===== src/rtl/datapath_pkg.sv =====
// datapath_pkg: default parameters and signed saturation shared by the multi-channel datapath
package datapath_pkg;
  localparam int N_CHANNELS_DEF = 4;
  localparam int W_IN_DEF = 9;
  localparam int N_BITS_ACC_EXT_DEF = 3;
  localparam int DECIM_DEF = 8;
  function automatic logic signed [31:0] sat_s(input logic signed [31:0] v, input int w);
    logic signed [31:0] hi, lo;
    hi = (32'sd1 <<< (w - 1)) - 32'sd1;
    lo = -hi - 32'sd1;
    return v > hi ? hi : (v < lo ? lo : v);
  endfunction
endpackage


===== src/rtl/datapath_channel.sv =====
// datapath_channel: one channel of difference, decimating accumulator and sticky saturation
module datapath_channel
  import datapath_pkg::*;
#(
  parameter int W_IN = W_IN_DEF,
  parameter int N_BITS_ACC_EXT = N_BITS_ACC_EXT_DEF
) (
  input  logic                   clk,
  input  logic                   rst,
  input  logic                   tick,
  input  logic                   emit,
  input  logic                   diff_en,
  input  logic                   clear_sat,
  input  logic signed [W_IN-1:0] counter_p,
  input  logic signed [W_IN-1:0] counter_n,
  output logic signed [W_IN-1:0] channel_output,
  output logic                   sat_flag
);
  localparam int W_ACC = W_IN + N_BITS_ACC_EXT;
  logic signed [W_IN:0] d_raw, diff_raw;
  logic signed [W_IN-1:0] d, diff, out_value, out_delayed;
  logic signed [W_ACC-1:0] acc;
  logic d_sat, diff_sat;
  always_comb begin
    d_raw = {counter_p[W_IN-1], counter_p} - {counter_n[W_IN-1], counter_n};
    d = W_IN'(sat_s(32'(d_raw), W_IN));
    d_sat = {d[W_IN-1], d} != d_raw;
    diff_raw = {out_value[W_IN-1], out_value} - {out_delayed[W_IN-1], out_delayed};
    diff = W_IN'(sat_s(32'(diff_raw), W_IN));
    diff_sat = {diff[W_IN-1], diff} != diff_raw;
  end
  // acc tracks the running error between input and decimated output; it wraps by design
  always_ff @(posedge clk) begin
    if (rst) begin
      acc <= '0;
      out_value <= '0;
      out_delayed <= '0;
      channel_output <= '0;
      sat_flag <= 1'b0;
    end else begin
      acc <= acc + W_ACC'(d) - W_ACC'(out_value);
      if (tick) begin
        out_value <= acc[W_ACC-1:N_BITS_ACC_EXT];
        out_delayed <= out_value;
      end
      if (emit) channel_output <= diff_en ? diff : out_value;
      sat_flag <= d_sat | (emit & diff_en & diff_sat) | (sat_flag & ~clear_sat);
    end
  end
endmodule


===== src/rtl/datapath_multi_channel.sv =====
// datapath_multi_channel: shared decimation timing driving N independent channel datapaths
module datapath_multi_channel
  import datapath_pkg::*;
#(
  parameter int N_CHANNELS = N_CHANNELS_DEF,
  parameter int W_IN = W_IN_DEF,
  parameter int N_BITS_ACC_EXT = N_BITS_ACC_EXT_DEF,
  parameter int DECIM = DECIM_DEF
) (
  input  logic                         CLK_24M,
  input  logic                         reset,
  input  logic [N_CHANNELS*W_IN-1:0]   counter_p,
  input  logic [N_CHANNELS*W_IN-1:0]   counter_n,
  input  logic                         diff_en,
  input  logic                         clear_sat,
  output logic [N_CHANNELS*W_IN-1:0]   channel_output,
  output logic                         out_valid,
  output logic [N_CHANNELS-1:0]        sat_flag
);
  localparam int W_CNT = $clog2(DECIM);
  logic [W_CNT-1:0] cnt;
  logic tick, tick_q;
  assign tick = cnt == W_CNT'(DECIM - 1);
  // tick_q marks the edge after a tick, so output never fires on the first edge after reset
  always_ff @(posedge CLK_24M) begin
    if (reset) begin
      cnt <= '0;
      tick_q <= 1'b0;
      out_valid <= 1'b0;
    end else begin
      cnt <= tick ? '0 : cnt + W_CNT'(1);
      tick_q <= tick;
      out_valid <= tick_q;
    end
  end
  for (genvar k = 0; k < N_CHANNELS; k++) begin : g_ch
    datapath_channel #(.W_IN(W_IN), .N_BITS_ACC_EXT(N_BITS_ACC_EXT)) u_ch (
      .clk(CLK_24M),
      .rst(reset),
      .tick(tick),
      .emit(tick_q),
      .diff_en(diff_en),
      .clear_sat(clear_sat),
      .counter_p(counter_p[k*W_IN +: W_IN]),
      .counter_n(counter_n[k*W_IN +: W_IN]),
      .channel_output(channel_output[k*W_IN +: W_IN]),
      .sat_flag(sat_flag[k])
    );
  end
endmodule


===== config.mk =====
export PLATFORM = ihp-sg13g2
export DESIGN_NAME = datapath_multi_channel
export DESIGN_NICKNAME = d
export VERILOG_FILES = /design/src/rtl/datapath_pkg.sv /design/src/rtl/datapath_channel.sv /design/src/rtl/datapath_multi_channel.sv
export SDC_FILE = /design/constraint.sdc
export NUM_CORES = 1
export LEC_CHECK = 0
export BUFFER_PORTS_ARGS = -buffer_cell sg13g2_buf_1
export CAP_MARGIN = 20
export CORE_ASPECT_RATIO = 0.7
export CORE_MARGIN = 18
export CORE_UTILIZATION = 45
export CTS_BUF_LIST = sg13g2_buf_8
export DETAILED_ROUTE_END_ITERATION = 6
export SLEW_MARGIN = 10
export SYNTH_ARGS = -nofsm -noshare
export SYNTH_HDL_FRONTEND = slang
export SYNTH_SLANG_ARGS = --single-unit
export TNS_END_PERCENT = 1

===== constraint.sdc =====
create_clock -name CLK_24M -period 6.85 [get_ports CLK_24M]
set_input_delay 1.37 -clock CLK_24M [delete_from_list [all_inputs] [get_ports CLK_24M]]
set_output_delay 1.37 -clock CLK_24M [all_outputs]
set_load 0.03 [all_outputs]

Word-level counts from Yosys, hierarchy flattened
Index checks and enable logic that the tools add are counted.

$add $sub $neg: 17. Order comparisons: 16. Equal/unequal tests: 9. Muxes and demuxes: 20. Bitwise gates (word level): 18. Reductions and logical operators: 1.

Operator list (number): two-way mux 9 bit (20); > comparator 10 x 9 -> 1 bit (second input constant) (8); < comparator 10 x 9 -> 1 bit (second input constant) (8); != test 10 bit (8); subtractor 9 x 9 -> 10 bit (8); adder 12 x 9 -> 12 bit (4); subtractor 12 x 9 -> 12 bit (4); bitwise AND 1 bit (9); OR 1 bit (8); adder 3 x 1 -> 3 bit (second input constant) (1); equality test 3 bit (second input constant) (1); OR reduction 2 bit (1); NOT 1 bit (1).

Bits in registers: 165. Input bits: 76. Output and inout bits: 41. Word-level logic and storage cells: 104.

Depth between registers and ports, before layout
Depth in word-level cells: 8. Depth in mapped cells: 25. Mapped depth without buffers: 17.

Modules after synthesis
Synthesis repeated with hierarchy kept, for this count alone.

Cell total of the unflattened synthesis: 2192. Area total of the unflattened synthesis: 28251.4 µm².

By module, submodules not included: datapath_channel (times used 4, cells an instance 544, area each 6974.4 µm², sequential area each 1959.6 µm²); datapath_multi_channel (times used 1, cells an instance 16, area each 353.8 µm², sequential area each 244.9 µm²).

Worst setup path after synthesis
OpenSTA, ideal clock, no wires.

Path kind: input-to-reg. From: in counter_p[27]. To: reg g_ch[3].u_ch.acc[11]. Library setup time: 0.122 ns. Data arrival time: 4.055 ns. Data required time: 6.728 ns. Setup slack: 2.673 ns. Cell stages on the path: 24. Buffers on the path: 7. Path through: nand2b_2 > buf_8 > a21oi_2 > or4_2 > a21oi_2 > o21ai_1 > a221oi_1 > buf_4 > or4_1 > buf_2 > nand3_1 > buf_4 > a221oi_1 > buf_4 > or3_1 > a221oi_1 > buf_4 > nor3_2 > or4_1 > buf_4 > o21ai_1 > a21oi_1 > nor4_2 > mux2_1.

Longest elaborated chain between the ends: 6. Elaborated cells between the ends (all ways): 7. Those cells by class: 3 x add/sub; 2 x order compare; 2 x mux.

RTL lines: from (decl) (line datapath_multi_channel.sv:12) `input logic [N_CHANNELS*W_IN-1:0] counter_p,`; subtractor 9 x 9 -> 10 bit * (line datapath_channel.sv:25) `d_raw = {counter_p[W_IN-1], counter_p} - {counter_n[W_IN-1], counter_n};`; < comparator 10 x 9 -> 1 bit (line datapath_pkg.sv:11) `return v > hi ? hi : (v < lo ? lo : v);`; two-way mux 9 bit (line datapath_pkg.sv:11); two-way mux 9 bit * (line datapath_pkg.sv:11); adder 12 x 9 -> 12 bit * (line datapath_channel.sv:41) `acc <= acc + W_ACC'(d) - W_ACC'(out_value);`; subtractor 12 x 9 -> 12 bit * (line datapath_channel.sv:41); to (signal assigned) (line datapath_channel.sv:41); to (decl) (line datapath_channel.sv:22) `logic signed [W_ACC-1:0] acc;`.

Every way passes the cells marked *; elsewhere a longest branch is shown, timed or not. A chain may end at the register's enable or synchronous reset.

Final worst setup path
From: in counter_n[9]. To: reg g_ch[1].u_ch.acc[10].

Longest elaborated chain between the ends: 6. Elaborated cells between the ends (all ways): 7. Those cells by class: 3 x add/sub; 2 x order compare; 2 x mux.

RTL lines: from (decl) (line datapath_multi_channel.sv:13) `input logic [N_CHANNELS*W_IN-1:0] counter_n,`; subtractor 9 x 9 -> 10 bit * (line datapath_channel.sv:25); < comparator 10 x 9 -> 1 bit (line datapath_pkg.sv:11); two-way mux 9 bit (line datapath_pkg.sv:11); two-way mux 9 bit * (line datapath_pkg.sv:11); adder 12 x 9 -> 12 bit * (line datapath_channel.sv:41); subtractor 12 x 9 -> 12 bit * (line datapath_channel.sv:41); to (signal assigned) (line datapath_channel.sv:41); to (decl) (line datapath_channel.sv:22).

Marks and branches as above.

==> results.md <==
Outcome:
- The flow ran to the end, but the final reports show violations.
- The final reports fail on fanout limit.

Floorplanning:
- The area enclosed by the die boundary is 0.0800 mm2.
- The floorplan step set the die width to 330 um.
- The chip height is 242 um.
- The number of rows created at floorplan is 54.
- The standard cell core area is 0.0600 mm2.
- The initial core utilization is 45.5%.
- The design received a total of 0 well taps at floorplan.
- The number of top-level design ports is between 100 and 150.

Worst setup path:
- The setup path with the least slack is of type primary input to flip-flop.
- The capture instance of the worst register-to-register path is g_ch[2].u_ch.acc[10].
- Setup slack on the worst reg-to-reg path comes out at 3.73 ns.
- The capturing element type of the critical path is a flip-flop.
- At the worst endpoint, the required time is between 7 and 8 ns.
- The critical path starts at counter_n[9].
- The number of cell instances on the worst register-to-register path is 17.
- The reg-to-reg critical path startpoint is g_ch[2].u_ch.out_value[1].
- Of all nets on the critical path, the largest fanout is 7.
- The arrival time of the worst setup path is 4.96 ns.
- STA classifies the critical path startpoint as a primary input.

Drt:
- The final antenna-violating net count is 0.
- The detailed router finished its first iteration with 841 violations.
- Using the TritonRoute via totals, the vias-per-cell ratio works out to ~6.
- Dividing the detail-routed wire length by the instance count gives between 20 and 25 um.
- The count of TritonRoute iterations in the first routing pass is 5.
- The routed via count is about 14000.
- The total routed wirelength is 54.9 mm.
- The Metal3 routed wirelength is between 20 and 30 mm.
- For this run, design rule violations remaining after detail routing come to 0.
- In the detailed route, the total length drawn on Metal4 is 1.50 mm.
- The detailed-routing wirelength on Metal2 is 28.3 mm.

Synthesis:
- The top cell type by area accounts for between 20% and 30% of the synthesized area.
- The synthesized design contains 165 register bits.
- In this run, distinct cell masters in the synthesized netlist total 41.
- Of the synthesized area, sequential elements account for 29.6%.
- The synthesized area per cell is 12.5 um2.
- For this run, the leading register cell type out of synthesis is sg13g2_dfrbpq_1.
- The cell area that synthesis handed to floorplanning was 0.0273 mm2.
- By area the synthesized netlist is led by sg13g2_dfrbpq_1, sg13g2_xnor2_1, sg13g2_nor2_1.
- The cell count after synthesis came out at 2179.
- Of all cell types, the one taking the most synthesized area is sg13g2_dfrbpq_1.
- The number of warnings printed during yosys synthesis is 1.

Finish:
- The fraction of layout instances using a drive strength above 1 is 3.62%.
- The repair_antennas step left the layout with diodes totalling 0.
- At the end of the flow, the number of nets in the layout was 2424.
- From synthesis to final layout, the design area changed by 6.51%.
- After routing the design area is just under 0.03 mm2.

Global route:
- The initial antenna violation count is 0.
- The number of global-route vias before repair is 14450.
- The first global-routing pass estimated 87.9 mm of wire.
- For this run, global-route usage on Metal2 was measured as 20.9%.
- The routing layer with the top usage in global route is Metal2.
- Summed over all layers, the global routing overflow is 0.
- For this run, global-route usage on Metal4 was measured as 0.0267%.
- Across every metal layer, demand over resource in global routing totals slightly below 9%.
- The Metal3 track utilization from global routing is 15.3%.
- Entering global routing, the biggest net connects 17 pins.

Timing:
- The largest clock skew in the final design is about 0.0079 ns.
- Setup repair after global routing left no endpoint under its margin.
- The pin slew with the least headroom to its limit is 0.542 ns.
- The final count of pins violating max slew came to 0.
- The total negative slack is 0 ns.
- The final setup violation count is 0.
- Measured against its own limit, the worst slew margin works out to 78.4%.
- The final worst-path cycle share is 69.5%.
- The routed design could run at a clock period as short as 4.76 ns.
- The number of max-fanout violations in the final report is 1.
- The highest attainable clock frequency is 0.210 GHz.
- The number of failing hold endpoints at the final stage is 0.
- The final-layout worst hold slack is 0.297 ns.

Placement:
- The cell area reported after detailed placement is approximately 0.028 mm2.
- The half-perimeter wire length of the detailed placement result is 44.0 mm.
- The number of buffers added on ports is 116.
- The final weighted congestion in routability-driven placement is 0.481.

Clocking:
- The level count of the clock H-tree is 5.
- The total of hold buffers inserted after clock tree synthesis is 0.
- At the later pin of the worst-skew pair, clock insertion delay measures 0.31 ns.
- The TritonCTS clock tree is done.
- The total CTS buffers is 49.
- Clock-pin slew was measured on the worst setup and hold paths at 0.03 ns.
- The number of buffers added for setup after CTS is 0.
- The root cell of the clock tree is sg13g2_buf_8.
- The post-cts sizing count is 0.
- The clock passes through at most 3 buffers.
- CTS saw 165 sinks.

Hold path:
- Along the worst hold path, the cell count comes to 1.
- The startpoint identified for the worst hold timing path is cnt[0].
- The min-delay analysis places its worst path in the category flip-flop to flip-flop.
- For hold timing, the worst endpoint is cnt[0].

Pwr:
- The cell area power density is 130 mW/mm2.
- The largest voltage drop on the vdd net is ~3200 uV.
- The analysis attributes to cell leakage a power of between 2000 and 2500 nW.

Job:
- The number of max-cap violations is 0.
area by class of cell:
| cell class | count | area [um2] |
|---|---|---|
| fillers | 3769 | 30900 |
| clock inverters | 5 | 27.2 |
| repair buffers | 210 | 1520 |
| inverters | 183 | 998 |
| clock buffers | 49 | 1160 |
| multi-input cells | 1574 | 16100 |
| flip-flops and latches | 165 | 8080 |
| tie cells | 165 | 1200 |
worst max-delay path by stage:
stage	end	slack (ns)	cells after the start
after CTS	g_ch[1].u_ch.acc[10]	2.21	18
after floorplan	g_ch[3].u_ch.acc[11]	2.67	24
after global routing	g_ch[1].u_ch.acc[10]	1.80	18
final	g_ch[1].u_ch.acc[10]	2.09	18
after detailed placement	g_ch[1].u_ch.acc[10]	1.86	18
after global placement	g_ch[1].u_ch.acc[10]	2.06	18
per-stage QoR:
| stage | total power (W) | worst slack, ns | cells | util, % |
|---|---|---|---|---|
| final | 0.00378 | 2.09 | 2351 | 48.5 |
| after detailed placement | 0.00294 | 1.86 | 2297 | 46.5 |
| after global routing | 0.00400 | 1.80 | 2351 | 48.5 |
| after global placement | 0.00290 | 2.06 | 2297 | 46.5 |
| after floorplan | 0.00278 | 2.67 | 2343 | - |
| after CTS | 0.00377 | 2.21 | 2351 | 48.5 |
cells in the mapped netlist, drive strengths merged, types with 41 or more instances:
cell / n
a221oi: 88
nand3: 55
and2: 41
xor2: 52
xnor2: 126
nor2: 230
dfrbpq: 165
a21oi: 185
a21o: 68
buf: 256
nand2: 138
a22oi: 104
o21ai: 174
nor3: 51
inv: 183
nand2b: 62
nor2b: 69
kinds of logic after synthesis:
family / after synthesis / share of synthesized area [%]
AOI/OAI and AO/OA: 619 / 24.1
xor gates and xnor gates: 178 / 9.46
buffers and inverters: 439 / 11.4
DFF: 165 / 29.6
muxes: 17 / 1.13
other: 1 / 0.0266
and+or+nand+nor: 760 / 24.3
state kept, by name, indices dropped and copies added (netlist names):
signal / flops
g_ch.u_ch.acc: 48
out_valid: 1
g_ch.u_ch.out_delayed: 36
g_ch.u_ch.out_value: 36
cnt: 3
g_ch.u_ch.sat_flag: 4
g_ch.u_ch.channel_output: 36
tick_q: 1
worst max-delay path, cell delays in order:
cell and delay (ns):
sg13g2_buf_1 0.07, sg13g2_nor2b_2 0.12, sg13g2_o21ai_1 0.16, sg13g2_a221oi_1 0.30
sg13g2_o21ai_1 0.23, sg13g2_nand4_1 0.12, sg13g2_nand4_1 0.35, sg13g2_a221oi_1 0.23
sg13g2_o21ai_1 0.13, sg13g2_a221oi_1 0.29, sg13g2_a21o_1 0.18, sg13g2_a22oi_1 0.15
sg13g2_a22oi_1 0.20, sg13g2_nand4_1 0.47, sg13g2_nand3_1 0.19, sg13g2_mux2_1 0.20
sg13g2_nand4_1 0.05, sg13g2_mux2_1 0.16
layer usage:
metal	up-vias	part of all wire, %
Metal5	-	0.14
Metal4	5	2.7
Metal3	349	46
Metal2	6509	52
Metal1	7636	-
cell usage in the layout (no fill, tap or decap), drive strengths merged, types with 40 or more instances in the layout:
cell type / n
tiehi: 165
nand2: 138
a22oi: 104
xor2: 52
nor2b: 69
a221oi: 88
dfrbpq: 165
inv: 188
xnor2: 126
and2: 41
nor2: 230
o21ai: 174
nor3: 51
nand3: 55
nand2b: 62
or2: 40
a21oi: 185
a21o: 68
buf: 259
power by group:
group          internal, W  total [W]  switching, W
clock network     0.000525   0.000823      0.000296
logic             0.000593    0.00141      0.000812
registers          0.00146    0.00155     0.0000829
total              0.00258    0.00378       0.00119
(Power assumes the default switching activity.)
